--- src/rtl/mips_ctrl_pkg.sv ---
// Shared definitions for the multi-cycle MIPS control path: opcodes, ALU codes,
// mux-select encodings and the controller state encoding.
package mips_ctrl_pkg;

  // Supported primary opcodes (Instruction[31:26])
  localparam logic [5:0] OP_RTYPE = 6'b000000;
  localparam logic [5:0] OP_LW    = 6'b100011;
  localparam logic [5:0] OP_SW    = 6'b101011;
  localparam logic [5:0] OP_BEQ   = 6'b000100;
  localparam logic [5:0] OP_BNE   = 6'b000101;
  localparam logic [5:0] OP_ADDI  = 6'b001000;
  localparam logic [5:0] OP_J     = 6'b000010;

  // ALU operation codes used outside R-type (R-type passes funct straight through)
  localparam logic [5:0] ALU_ADD  = 6'b100000;
  localparam logic [5:0] ALU_SUB  = 6'b100010;

  // PC source mux
  localparam logic [1:0] PCSRC_ALU    = 2'b00;
  localparam logic [1:0] PCSRC_ALUOUT = 2'b01;
  localparam logic [1:0] PCSRC_JUMP   = 2'b10;

  // ALU B-operand mux
  localparam logic [1:0] SRCB_RT      = 2'b00;
  localparam logic [1:0] SRCB_FOUR    = 2'b01;
  localparam logic [1:0] SRCB_IMM     = 2'b10;
  localparam logic [1:0] SRCB_IMM_SH2 = 2'b11;

  typedef enum logic [3:0] {
    S_FETCH    = 4'd0,
    S_DECODE   = 4'd1,
    S_EXEC_R   = 4'd2,
    S_WB_R     = 4'd3,
    S_EXEC_I   = 4'd4,
    S_WB_I     = 4'd5,
    S_MEM_ADDR = 4'd6,
    S_MEM_RD   = 4'd7,
    S_WB_MEM   = 4'd8,
    S_MEM_WR   = 4'd9,
    S_BRANCH   = 4'd10,
    S_JUMP     = 4'd11
  } state_t;

  // States that hold a memory request until MemReady
  function automatic logic is_wait_state(input state_t s);
    return (s == S_FETCH) || (s == S_MEM_RD) || (s == S_MEM_WR);
  endfunction

  // Opcodes the controller knows how to sequence
  function automatic logic is_supported(input logic [5:0] op);
    return (op == OP_RTYPE) || (op == OP_LW) || (op == OP_SW) || (op == OP_BEQ) ||
           (op == OP_BNE) || (op == OP_ADDI) || (op == OP_J);
  endfunction

endpackage

--- src/rtl/mem_wait_timer.sv ---
// Counts stalled cycles of a pending memory request and flags when the wait
// limit is reached. The timeout flag is registered so it shows up as a clean
// one-cycle pulse on the cycle after the give-up decision.
module mem_wait_timer #(
  parameter int WAIT_LIMIT = 16
) (
  input  logic clk,
  input  logic rst,
  input  logic active,
  input  logic ready,
  output logic expire,
  output logic mem_timeout
);

  // Counter only has to reach WAIT_LIMIT-1
  localparam int CW = (WAIT_LIMIT > 2) ? $clog2(WAIT_LIMIT) : 1;
  localparam logic [CW-1:0] LAST = (WAIT_LIMIT > 0) ? CW'(WAIT_LIMIT - 1) : '0;

  logic [CW-1:0] wait_cnt;

  // Give up only on a stalled cycle that already sits at the limit; a ready in
  // that same cycle takes priority.
  assign expire = (WAIT_LIMIT != 0) && active && !ready && (wait_cnt == LAST);

  // Count stalled cycles while the request stays pending, clear on any exit
  always_ff @(posedge clk) begin
    if (rst) begin
      wait_cnt    <= '0;
      mem_timeout <= 1'b0;
    end else begin
      mem_timeout <= expire;
      if (active && !ready && !expire) begin
        wait_cnt <= wait_cnt + CW'(1);
      end else begin
        wait_cnt <= '0;
      end
    end
  end

endmodule

--- src/rtl/multicycle_controller.sv ---
// Multi-cycle MIPS control FSM. Sequences fetch/decode/execute/memory/writeback
// over a shared ALU and unified memory. All control outputs are Moore-decoded
// from the state (plus ALUZero in BRANCH and MemReady in the wait states).
module multicycle_controller
  import mips_ctrl_pkg::*;
#(
  parameter int ALUOP_WIDTH = 6,
  parameter int WAIT_LIMIT  = 16,
  parameter int CNT_WIDTH   = 32
) (
  input  logic                   Clk,
  input  logic                   Rst,
  input  logic [31:0]            Instruction,
  input  logic                   ALUZero,
  input  logic                   MemReady,
  output logic                   PCWrite,
  output logic [1:0]             PCSource,
  output logic                   IorD,
  output logic                   MemRead,
  output logic                   MemWrite,
  output logic                   IRWrite,
  output logic                   RegDst,
  output logic                   MemtoReg,
  output logic                   RegWrite,
  output logic                   ALUSrcA,
  output logic [1:0]             ALUSrcB,
  output logic [ALUOP_WIDTH-1:0] ALUOp,
  output logic                   Illegal,
  output logic                   MemTimeout,
  output logic [CNT_WIDTH-1:0]   RetiredCount
);

  localparam logic [ALUOP_WIDTH-1:0] ALUOP_ADD = ALUOP_WIDTH'(ALU_ADD);
  localparam logic [ALUOP_WIDTH-1:0] ALUOP_SUB = ALUOP_WIDTH'(ALU_SUB);

  state_t                 state;
  state_t                 next_state;
  logic [5:0]             opcode;
  logic [5:0]             funct;
  logic                   in_wait;
  logic                   wait_expire;
  logic                   timeout_q;
  logic                   retire;
  logic [CNT_WIDTH-1:0]   retired_q;
  logic                   unused_instr_bits;

  assign opcode            = Instruction[31:26];
  assign funct             = Instruction[5:0];
  assign unused_instr_bits = ^Instruction[25:6];

  // The timer only runs while a request is actually pending
  assign in_wait = !Rst && is_wait_state(state);

  mem_wait_timer #(
    .WAIT_LIMIT(WAIT_LIMIT)
  ) u_wait_timer (
    .clk        (Clk),
    .rst        (Rst),
    .active     (in_wait),
    .ready      (MemReady),
    .expire     (wait_expire),
    .mem_timeout(timeout_q)
  );

  // Timeout pulse is suppressed while reset is held so every output reads 0
  assign MemTimeout   = timeout_q & ~Rst;
  assign RetiredCount = retired_q;

  // State register; reset abandons whatever instruction was in flight
  always_ff @(posedge Clk) begin
    if (Rst) begin
      state <= S_FETCH;
    end else begin
      state <= next_state;
    end
  end

  // Retired-instruction counter, wraps naturally at its width
  always_ff @(posedge Clk) begin
    if (Rst) begin
      retired_q <= '0;
    end else if (retire) begin
      retired_q <= retired_q + CNT_WIDTH'(1);
    end
  end

  // Next-state and control decode; everything defaults to 0 and stays 0 in reset
  always_comb begin
    next_state = state;
    retire     = 1'b0;
    PCWrite    = 1'b0;
    PCSource   = PCSRC_ALU;
    IorD       = 1'b0;
    MemRead    = 1'b0;
    MemWrite   = 1'b0;
    IRWrite    = 1'b0;
    RegDst     = 1'b0;
    MemtoReg   = 1'b0;
    RegWrite   = 1'b0;
    ALUSrcA    = 1'b0;
    ALUSrcB    = SRCB_RT;
    ALUOp      = '0;
    Illegal    = 1'b0;

    if (!Rst) begin
      case (state)
        S_FETCH: begin
          // PC addresses memory while the ALU computes PC+4
          MemRead = 1'b1;
          ALUSrcB = SRCB_FOUR;
          ALUOp   = ALUOP_ADD;
          if (MemReady) begin
            IRWrite    = 1'b1;
            PCWrite    = 1'b1;
            next_state = S_DECODE;
          end else if (wait_expire) begin
            next_state = S_FETCH;
          end
        end

        S_DECODE: begin
          // Speculatively form the branch target into ALUOut
          ALUSrcB = SRCB_IMM_SH2;
          ALUOp   = ALUOP_ADD;
          case (opcode)
            OP_RTYPE:      next_state = S_EXEC_R;
            OP_LW, OP_SW:  next_state = S_MEM_ADDR;
            OP_BEQ, OP_BNE: next_state = S_BRANCH;
            OP_ADDI:       next_state = S_EXEC_I;
            OP_J:          next_state = S_JUMP;
            default: begin
              Illegal    = 1'b1;
              next_state = S_FETCH;
            end
          endcase
        end

        S_EXEC_R: begin
          ALUSrcA    = 1'b1;
          ALUSrcB    = SRCB_RT;
          ALUOp      = ALUOP_WIDTH'(funct);
          next_state = S_WB_R;
        end

        S_WB_R: begin
          RegDst     = 1'b1;
          RegWrite   = 1'b1;
          retire     = 1'b1;
          next_state = S_FETCH;
        end

        S_EXEC_I: begin
          ALUSrcA    = 1'b1;
          ALUSrcB    = SRCB_IMM;
          ALUOp      = ALUOP_ADD;
          next_state = S_WB_I;
        end

        S_WB_I: begin
          RegWrite   = 1'b1;
          retire     = 1'b1;
          next_state = S_FETCH;
        end

        S_MEM_ADDR: begin
          ALUSrcA    = 1'b1;
          ALUSrcB    = SRCB_IMM;
          ALUOp      = ALUOP_ADD;
          next_state = (opcode == OP_SW) ? S_MEM_WR : S_MEM_RD;
        end

        S_MEM_RD: begin
          MemRead = 1'b1;
          IorD    = 1'b1;
          if (MemReady) begin
            next_state = S_WB_MEM;
          end else if (wait_expire) begin
            next_state = S_FETCH;
          end
        end

        S_WB_MEM: begin
          MemtoReg   = 1'b1;
          RegWrite   = 1'b1;
          retire     = 1'b1;
          next_state = S_FETCH;
        end

        S_MEM_WR: begin
          MemWrite = 1'b1;
          IorD     = 1'b1;
          if (MemReady) begin
            retire     = 1'b1;
            next_state = S_FETCH;
          end else if (wait_expire) begin
            next_state = S_FETCH;
          end
        end

        S_BRANCH: begin
          // rs - rt; zero flag decides, polarity picked by BEQ vs BNE
          ALUSrcA    = 1'b1;
          ALUSrcB    = SRCB_RT;
          ALUOp      = ALUOP_SUB;
          PCSource   = PCSRC_ALUOUT;
          PCWrite    = (opcode == OP_BNE) ? !ALUZero : ALUZero;
          retire     = 1'b1;
          next_state = S_FETCH;
        end

        S_JUMP: begin
          PCSource   = PCSRC_JUMP;
          PCWrite    = 1'b1;
          retire     = 1'b1;
          next_state = S_FETCH;
        end

        default: begin
          next_state = S_FETCH;
        end
      endcase
    end
  end

endmodule

--- config.mk ---
export PLATFORM = ihp-sg13g2
export DESIGN_NAME = multicycle_controller
export DESIGN_NICKNAME = d
export VERILOG_FILES = /design/src/rtl/mips_ctrl_pkg.sv /design/src/rtl/mem_wait_timer.sv /design/src/rtl/multicycle_controller.sv
export SDC_FILE = /design/constraint.sdc
export NUM_CORES = 1
export LEC_CHECK = 0
export ABC_AREA = 1
export ABC_CLOCK_PERIOD_IN_PS = 1300
export BUFFER_PORTS_ARGS = -buffer_cell sg13g2_buf_2
export CORE_MARGIN = 18
export CORE_UTILIZATION = 45
export CTS_CLUSTER_DIAMETER = 80
export DETAILED_ROUTE_END_ITERATION = 8
export MAX_ROUTING_LAYER = Metal4
export PLACE_DENSITY = 0.75
export SLEW_MARGIN = 20
export SYNTH_ARGS = -nofsm -noshare
export SYNTH_HDL_FRONTEND = slang
export SYNTH_SLANG_ARGS = --single-unit
--- constraint.sdc ---
create_clock -name Clk -period 1.3 [get_ports Clk]
set_input_delay 0.195 -clock Clk [delete_from_list [all_inputs] [get_ports Clk]]
set_output_delay 0.195 -clock Clk [all_outputs]
set_load 0.01 [all_outputs]
==> out/results.ini, run 1 <==
[critical_path]
rr_startpoint=state[3]
crit_family=buffers and inverters
crit_chain=buf_1 -> buf_1 -> buf_1 -> buf_1 -> buf_1 -> buf_1 -> buf_1 -> buf_1 -> buf_1 -> buf_1 -> buf_2 -> buf_2
path_buf_inv=12
crit_type=reg2out
cp_common_cell=buf_1
regToRegSetupSlack_ns=-0.11
critPathSlowestCell=dfrbpq_2
crit_start=RetiredCount[3]
arrival_ns=1.29
reg2regPathDepth=11
required_ns=1.11
cp-start-kind=flip-flop
end_kind=output port
rr_endpoint=state[0]
slowest_delay_ns=0.20
path_max_fanout=3

[sta]
setup_tns_ns=-2.40
min_period_over_period=1.14
clock_skew_ns=0.00644
max_freq_ghz=0.676
drv_fanout=0
hold_viol=0
setup_viol=36
min_period_ns=1.48
worst_slack_ns=-0.180
maxSlewHeadroom=0.863
worstMarginPinSlew_ns=0.343
drv_slew=0
rsz0062_at_grt=true

[grt]
grt-ovfl-total=0
grtUsageTotal=0.115
grt_pass1_vias=2836
grt_pass1_wl_um=17500
grt_max_degree=9
antenna_found_initial=0

[floorplanning]
initial_utilization=0.463
coreArea_sq_mm=0.00981
placementRows=26
num_tap_cells=0
dieArea_sq_mm=0.0186
die_w_um=137
ios=89
die_h_um=137

[power_and_ir_drop]
power_leakage_uw=0.208
irDropWorstVdd_uv=3830
p_per_area_mw_per_mm2=360

[final_layout]
final_nets=631
area_growth_pct=57.8
fin_cells=600
drive_gt1_frac=0.380
diodes=0

[place]
io_buffers=68
gp_congestion=0.673
hpwlAfterDp_um=8100
pre_cts_ws_ns=-0.166
numPlacedInstances=526

[routing]
drt_wl_total_um=11800
drtIter0Drc=203
viasPerCell=5.04
ant_nets=0
top_layer=Metal4
drc_errors=0
wl_metal2_um=6830
vias=3022
wire_per_inst_um=19.7
drt_pass1_iterations=4
metal4_length_um=700
dr_wl_metal3_um=4290

[outcome]
status=complete, but fails checks
violations=negative setup slack

[cts]
cts_htree_levels=3
clk_pin_slew_ns=0.05
cts-buffers-inserted=9
root_buffer=buf_4
clk_latency_ns=0.23
cts_hold_buf=0
clockBufferDepth=2
cts_tree=done
clock_sinks=41

[min_path]
hold_path_end=u_wait_timer.wait_cnt[0]
min_path_cells=1
hp-start=u_wait_timer.wait_cnt[0]
hp-class=reg2reg

[logic_synthesis]
synthTopCellsByCount=nor2_1 (55), inv_1 (46), dfrbpq_1 (41)
synth_seq_cells=41
yosysWarnings=1
synth_cell_types=31
synth_ff_type=dfrbpq_1
synth_area_leaders=dfrbpq_1 (44%), nor2_1 (8.8%), nand2_1 (6.4%), nor3_1 (5.8%), inv_1 (5.5%)
syn_inst=330
ys_seq_area_frac=0.442
yosysMostFrequentCell=nor2_1
syn_area_per_cell_sq_um=13.8
yosysTopAreaCell=dfrbpq_1
yosys.area.top_type_share=0.442
syn_area_sq_mm=0.00455

[flow_run]
drv_cap=0

-- how the worst max path moves through the flow --
stage | endpoint | cells past startpoint | slack (ns)
5_1_grt | RetiredCount[3] | 12 | -0.31
3_5_place_dp | RetiredCount[20] | 11 | -0.17
3_3_place_gp | RetiredCount[14] | 11 | -0.11
4_1_cts | RetiredCount[24] | 10 | -0.09
6_report | RetiredCount[3] | 12 | -0.18
2_1_floorplan | RetiredCount[18] | 12 | -0.07
-- worst register-to-register path, stage delays in order, from the launching register on --
cell and delay (ns):
dfrbpq_2 0.20, buf_2 0.08, nor2_2 0.08, buf_1 0.09
nand4_1 0.17, nand2_2 0.08, nor2_2 0.05, nor4_2 0.14
buf_2 0.12, nor2_2 0.04, nor4_1 0.13, a21oi_1 0.09
-- per-stage QoR --
| step | power (uW) | utilization | hold slack, ns | area [sq um] |
|---|---|---|---|---|
| CTS | 2540 | 0.680 | 0.279 | 6670 |
| finish | 2580 | 0.731 | 0.279 | 7170 |
| floorplan | 1870 | - | 0.246 | 4860 |
| global route | 2670 | 0.731 | 0.291 | 7170 |
| global placement | 1930 | 0.618 | 0.261 | 6070 |
| detailed placement | 1940 | 0.618 | 0.264 | 6070 |
-- cell type report --
cell class,instances,area (sq um)
multi-input combinational,233,2400
clock inverter,7,38.1
clock buffer,9,131
timing repair buffer,219,1930
sequential,41,2020
inverter,50,352
tie,41,298
fill,485,2640
-- power by group --
part           internal, uW  switching (uW)  total, uW
clock network           271             309        580
registers              1720            13.5       1730
logic                   126             147        273
-- per-layer routing --
layer	vias to the layer above	GRT usage
Metal2	1302	0.236
Metal4	0	0
Metal1	1602	-
Metal3	118	0.112
Metal5	-	-
-- placed cells by master (no fill, tap or decap) --
master	netlist	final
buf_8	1	10
inv_2	2	14
dfrbpq_2	0	8
nor2_2	6	26
nor3_1	29	20
nor4_1	3	1
dfrbpq_1	41	33
nand3b_1	1	1
tiehi	1	41
nor2b_1	13	7
buf_1	3	114
nor2_1	55	35
nand4_1	9	9
buf_2	0	94
nor3_2	10	19
nand3_1	14	14
o21ai_1	11	11
inv_8	2	3
and3_1	1	1
buf_4	0	10
xor2_1	2	2
nand2_2	9	22
a21oi_2	0	6
nor2b_2	2	8
a221oi_1	1	1
and2_1	3	3
nand2b_2	1	1
a22oi_1	1	1
nand2_1	40	27
nor4_2	2	4
inv_4	0	3
a21oi_1	17	11
inv_1	46	37
xnor2_1	2	2
nand2b_1	1	1
-- cells by family after synthesis --
kind of cell,after synthesis,synth area share
buf+inv,55,0.0862
other cells,1,0.00160
xor+xnor,4,0.0128
compound gates,30,0.0615
flops,41,0.442
simple gates,199,0.396
-- registers in the layout (all words and copies together), names as in the netlist --
register / cells
u_wait_timer.mem_timeout: 1
u_wait_timer.wait_cnt: 4
state: 4
RetiredCount: 32
-- what timing repair did --
item,in CTS,in global routing
gates cloned,0,0
pin swaps,22,31
resized for setup,46,79
hold endpoints to repair,0,0
endpoints found under the setup margin,35,53
setup buffers,35,35
Note: power is estimated with default switching activity, not from simulation.
==> run 2, diff against run 1 <==
- CELL_PAD_IN_SITES_DETAIL_PLACEMENT: not set -> 1
- CELL_PAD_IN_SITES_GLOBAL_PLACEMENT: not set -> 1
- CORE_UTILIZATION: 45 -> 35
- PLACE_DENSITY: 0.75 -> not set
- PLACE_DENSITY_LB_ADDON: not set -> 0.1
==> out/results.ini, run 2 (synthesis gave the netlist of run 1 again) <==
[cts]
cts-buffers-inserted=9  ; unchanged
root_buffer=buf_4
cts_tree=done
clk_pin_slew_ns=0.05  ; about the same
clk_latency_ns=0.23  ; about the same
clockBufferDepth=2  ; unchanged
clock_sinks=41  ; unchanged
cts_hold_buf=0  ; unchanged
cts_htree_levels=3  ; unchanged

[routing]
drt_pass1_iterations=4  ; unchanged
drc_errors=0  ; unchanged
ant_nets=0  ; unchanged
wire_per_inst_um=21.4  ; +8.6%
drtIter0Drc=172  ; -15%
drt_wl_total_um=12700  ; +7.5%
viasPerCell=4.95  ; -1.7%
vias=2942  ; -2.6%

[final_layout]
drive_gt1_frac=0.377  ; -0.00290
final_common_cell=buf_1
area_growth_pct=55.6
final_nets=625  ; -0.95%
fin_area_sq_mm=0.00707  ; -1.4%
final_cell_mix=buf_1 (120), buf_2 (87), tiehi (41)
diodes=0  ; unchanged
largest_reg_flops=32  ; unchanged

[sta]
max_freq_ghz=0.660  ; -2.2%
hold_viol=0  ; unchanged
worstMarginPinSlew_ns=0.295  ; -0.0482 ns
rsz0062_at_grt=true
drv_fanout=0  ; unchanged
drv_slew=0  ; unchanged
min_period_over_period=1.16  ; +0.0262
setup_tns_ns=-2.63  ; -0.232 ns
worst_slack_ns=-0.214  ; -0.0340 ns
maxSlewHeadroom=0.882  ; +0.0192
setup_viol=37  ; +2.8%
clock_skew_ns=0.00472  ; -0.00173 ns
min_period_ns=1.51  ; +0.0340 ns

[grt]
grt_max_degree=9  ; unchanged
grt_pass1_wl_um=18900  ; +8.0%
grtUsageTotal=0.102  ; -0.0137
grt_pass1_vias=2964  ; +4.5%
antenna_found_initial=0  ; unchanged
grt-ovfl-total=0  ; unchanged

[power_and_ir_drop]
p_per_area_mw_per_mm2=361  ; +0.12%
irDropWorstVdd_uv=7030  ; +83%
power_leakage_uw=0.299  ; +44%
total_power_uw=2550  ; -1.2%

[floorplanning]
placementRows=29  ; +12%
dieArea_sq_mm=0.0225  ; +21%
die_h_um=150  ; +9.9%
die_w_um=150  ; +9.9%
initial_utilization=0.366  ; -0.0972
ios=89  ; unchanged
num_tap_cells=0  ; unchanged
coreArea_sq_mm=0.0124  ; +27%

[critical_path]
path_max_fanout=2  ; -1
crit_family=buffers and inverters
arrival_ns=1.32  ; +0.03 ns
crit_chain=buf_1 -> buf_1 -> buf_1 -> buf_1 -> buf_1 -> buf_1 -> buf_1 -> buf_1 -> buf_1 -> buf_1 -> buf_2 -> buf_8
critPathSlowestCell=dfrbpq_1
required_ns=1.11  ; about the same
cp-start-kind=flip-flop
end_kind=output port
cp_common_cell=buf_1
slowest_delay_ns=0.22  ; +0.02 ns
path_buf_inv=12  ; unchanged
crit_type=reg2out

[outcome]
status=complete, but fails checks
violations=negative setup slack

[place]
gp_congestion=0.618  ; -8.2%
io_buffers=68  ; unchanged
dpl_cell_area_sq_mm=0.00608  ; +0.24%
hpwlAfterDp_um=9340  ; +15%

[flow_run]
drv_cap=0  ; unchanged

[min_path]
hp-class=reg2reg

run 2: cell type report:
class	instances	area (sq um)
tie	41	298
timing repair buffer	213	1790
fill	957	5350
sequential	41	2020
clock buffer	9	131
multi-input combinational	233	2440
clock inverter	7	38.1
inverter	50	348
run 2: metal layers:
metal	routed length (um)	part of all wire	GRT usage
Metal2	7980	0.63	0.208
Metal3	4420	0.35	0.0978
Metal4	312	0.025	0
Metal5	0	0	-
run 2: path summary, 6_finish.rpt:
path,start,to,slack (ns),depth (start not counted)
worst max-delay path,RetiredCount[14],RetiredCount[14],-0.21,12
worst min-delay path,u_wait_timer.wait_cnt[0],u_wait_timer.wait_cnt[0],0.28,1
worst min register to register,u_wait_timer.wait_cnt[0],u_wait_timer.wait_cnt[0],0.28,1
worst max register to register,RetiredCount[14],RetiredCount[30],-0.16,10
run 2: metrics by stage:
| step | hold slack [ns] | util | cells | worst slack [ns] |
|---|---|---|---|---|
| 5_1_grt | 0.286 | 0.570 | 594 | -0.331 |
| 6_report | 0.275 | 0.570 | 594 | -0.214 |
| 3_5_place_dp | 0.264 | 0.490 | 530 | -0.183 |
| 3_3_place_gp | 0.262 | 0.490 | 530 | -0.146 |
| 4_1_cts | 0.273 | 0.539 | 577 | -0.130 |
| 2_1_floorplan | 0.246 | - | 370 | -0.0686 |
run 2: power by group:
part / switching, uW / total (uW) / internal (uW)
sequential: 10.9 / 1730 / 1720
clock: 316 / 587 / 271
combinational: 138 / 236 / 98.9
total: 464 / 2550 / 2090
run 2: what timing repair did:
action                     4_1_cts  5_1_grt
setup endpoints to repair       41       52
pin swaps                       24       37
setup buffers                   34       28
resized for setup               55       60
==> run 3, diff against run 2 <==
--- a/config.mk
+++ b/config.mk
@@ -12,2 +12,3 @@
 export CELL_PAD_IN_SITES_GLOBAL_PLACEMENT = 1
+export CORE_ASPECT_RATIO = 1.4
 export CORE_MARGIN = 18
--- a/constraint.sdc
+++ b/constraint.sdc
@@ -3,2 +3,2 @@
 set_output_delay 0.195 -clock Clk [all_outputs]
-set_load 0.01 [all_outputs]
+set_load 0.05 [all_outputs]
==> out/results.ini, run 3 (synthesis gave the netlist of run 1 again) <==
[floorplanning]
ios=89  ; unchanged
placementRows=35  ; +21%
coreArea_sq_mm=0.0127  ; +2.3%
num_tap_cells=0  ; unchanged
initial_utilization=0.358  ; -0.00816
die_w_um=132  ; -12%
dieArea_sq_mm=0.0226  ; +0.52%
die_h_um=171  ; +14%

[outcome]
status=complete, but fails checks
violations=negative setup slack

[grt]
grt_max_degree=9  ; unchanged
antenna_found_initial=0  ; unchanged
grtUsageTotal=0.108  ; +0.00646
grt-ovfl-total=0  ; unchanged
grt_pass1_wl_um=19500  ; +3.4%
grt_pass1_vias=2948  ; -0.54%

[place]
gp_congestion=0.619  ; +0.16%
io_buffers=68  ; unchanged
pre_cts_ws_ns=-0.153  ; +0.0305 ns
hpwlAfterDp_um=9540  ; +2.2%
numPlacedInstances=533  ; +0.57%

[cts]
clockBufferDepth=2  ; unchanged
cts_tree=done
cts_htree_levels=3  ; unchanged
cts-buffers-inserted=9  ; unchanged
root_buffer=buf_4
clk_pin_slew_ns=0.05  ; about the same
clock_sinks=41  ; unchanged
cts_hold_buf=0  ; unchanged
clk_latency_ns=0.23  ; about the same

[power_and_ir_drop]
total_power_uw=2660  ; +4.1%
power_leakage_uw=0.316  ; +5.8%
p_per_area_mw_per_mm2=359  ; -0.61%
irDropWorstVdd_uv=2630  ; -63%

[min_path]
min_path_cells=1  ; unchanged
hp-start=u_wait_timer.wait_cnt[0]
hold_path_end=u_wait_timer.wait_cnt[0]
hp-class=reg2reg

[sta]
hold_viol=0  ; unchanged
setup_viol=39  ; +5.4%
min_period_over_period=1.11  ; -0.0544
worstMarginPinSlew_ns=0.313  ; +0.0173 ns
setup_tns_ns=-2.74  ; -0.109 ns
drv_fanout=0  ; unchanged
drv_slew=0  ; unchanged
maxSlewHeadroom=0.875  ; -0.00689
rsz0062_at_grt=true
worst_slack_ns=-0.143  ; +0.0708 ns
max_freq_ghz=0.693  ; +4.9%
min_period_ns=1.44  ; -0.0708 ns
clock_skew_ns=0.00531  ; +0.000591 ns

[critical_path]
path_buf_inv=5  ; -7
crit_chain=inv_2 -> nor2_2 -> nand2_2 -> inv_1 -> nand2_1 -> nand2_2 -> nand4_1 -> buf_2 -> nor3_2 -> nand2_2 -> buf_1 -> inv_2 -> nor2_2 -> nor3_2
slowest_delay_ns=0.22  ; about the same
regToRegSetupSlack_ns=-0.14  ; +0.02 ns
cp-start-kind=flip-flop
rr_endpoint=RetiredCount[30]
arrival_ns=1.54  ; +0.22 ns
reg2regPathDepth=14  ; +4
required_ns=1.40  ; +0.29 ns
path_max_fanout=4  ; +2
rr_startpoint=state[3]
end_kind=flip-flop
cp_common_cell=nand2_2
crit_type=reg2reg
critPathSlowestCell=dfrbpq_2
crit_family=simple AND/OR/NAND/NOR gates

[final_layout]
drive_gt1_frac=0.408  ; +0.0311
largest_reg_flops=32  ; unchanged
final_cell_mix=buf_1 (104), buf_2 (72), tiehi (41)
fillers=916  ; -4.3%
final_common_cell=buf_1
fin_cells=588  ; -1.0%
diodes=0  ; unchanged
area_growth_pct=63.0
final_nets=619  ; -0.96%

[routing]
vias=2868  ; -2.5%
drt_pass1_iterations=4  ; unchanged
drc_errors=0  ; unchanged
ant_nets=0  ; unchanged
viasPerCell=4.88  ; -1.5%
drtIter0Drc=115  ; -33%
wire_per_inst_um=22.2  ; +4.0%
drt_wl_total_um=13100  ; +2.9%

[flow_run]
drv_cap=0  ; unchanged

-- run 3: cell types whose count changed in the layout (fill, tap and decap cells not counted), sizes merged --
| cell | before | now |
|---|---|---|
| buf | 222 | 216 |
-- run 3: report_power, final --
group | total [uW] | internal [uW] | switching [uW]
logic | 343 | 149 | 194
registers | 1730 | 1720 | 11.3
clock network | 584 | 271 | 313
-- run 3: layout make-up --
class,count,area [sq um],area share
tie cells,41,298,0.0402
clock inverters,7,38.1,0.00514
flip-flops and latches,41,2030,0.274
inverters,50,350,0.0473
clock buffers,9,131,0.0176
repair buffers,207,2110,0.284
multi-input cells,233,2450,0.331
-- run 3: worst reg2reg max path, delay by kind of cell, from the launching register on --
family / cells / stage delay, ns
AND/OR/NAND/NOR: 9 / 0.73
buffers and inverters: 5 / 0.38
flip-flops: 1 / 0.22
-- run 3: timing repair --
action	CTS	global route
setup buffers	29	20
resized for setup	66	84
endpoints found under the setup margin	39	56
pin swaps	18	25
-- run 3: how the worst max path moves through the flow --
stage / start / to / slack [ns] / cells after the start
final: state[3] / RetiredCount[30] / -0.14 / 14
after global routing: state[3] / RetiredCount[20] / -0.28 / 13
after CTS: RetiredCount[20] / RetiredCount[31] / -0.07 / 12
after detailed placement: Rst / RetiredCount[5] / -0.15 / 15
after global placement: Rst / RetiredCount[5] / -0.11 / 15
after floorplan: state[0] / RetiredCount[31] / -0.30 / 12
-- run 3: metal layers --
metal / vias to the layer above / track usage / wire length (um)
Metal1: 1572 / - / -
Metal2: 1248 / 0.232 / 8480
Metal3: 48 / 0.0957 / 4310
Metal4: 0 / 0.000636 / 289
Metal5: - / - / 0
-- run 3: through the flow --
stage	util	hold WS, ns	instance area (sq um)
floorplan	-	0.246	4890
global placement	0.487	0.260	6180
detailed placement	0.487	0.264	6180
CTS	0.541	0.278	6870
global route	0.583	0.287	7410
finish	0.583	0.276	7410
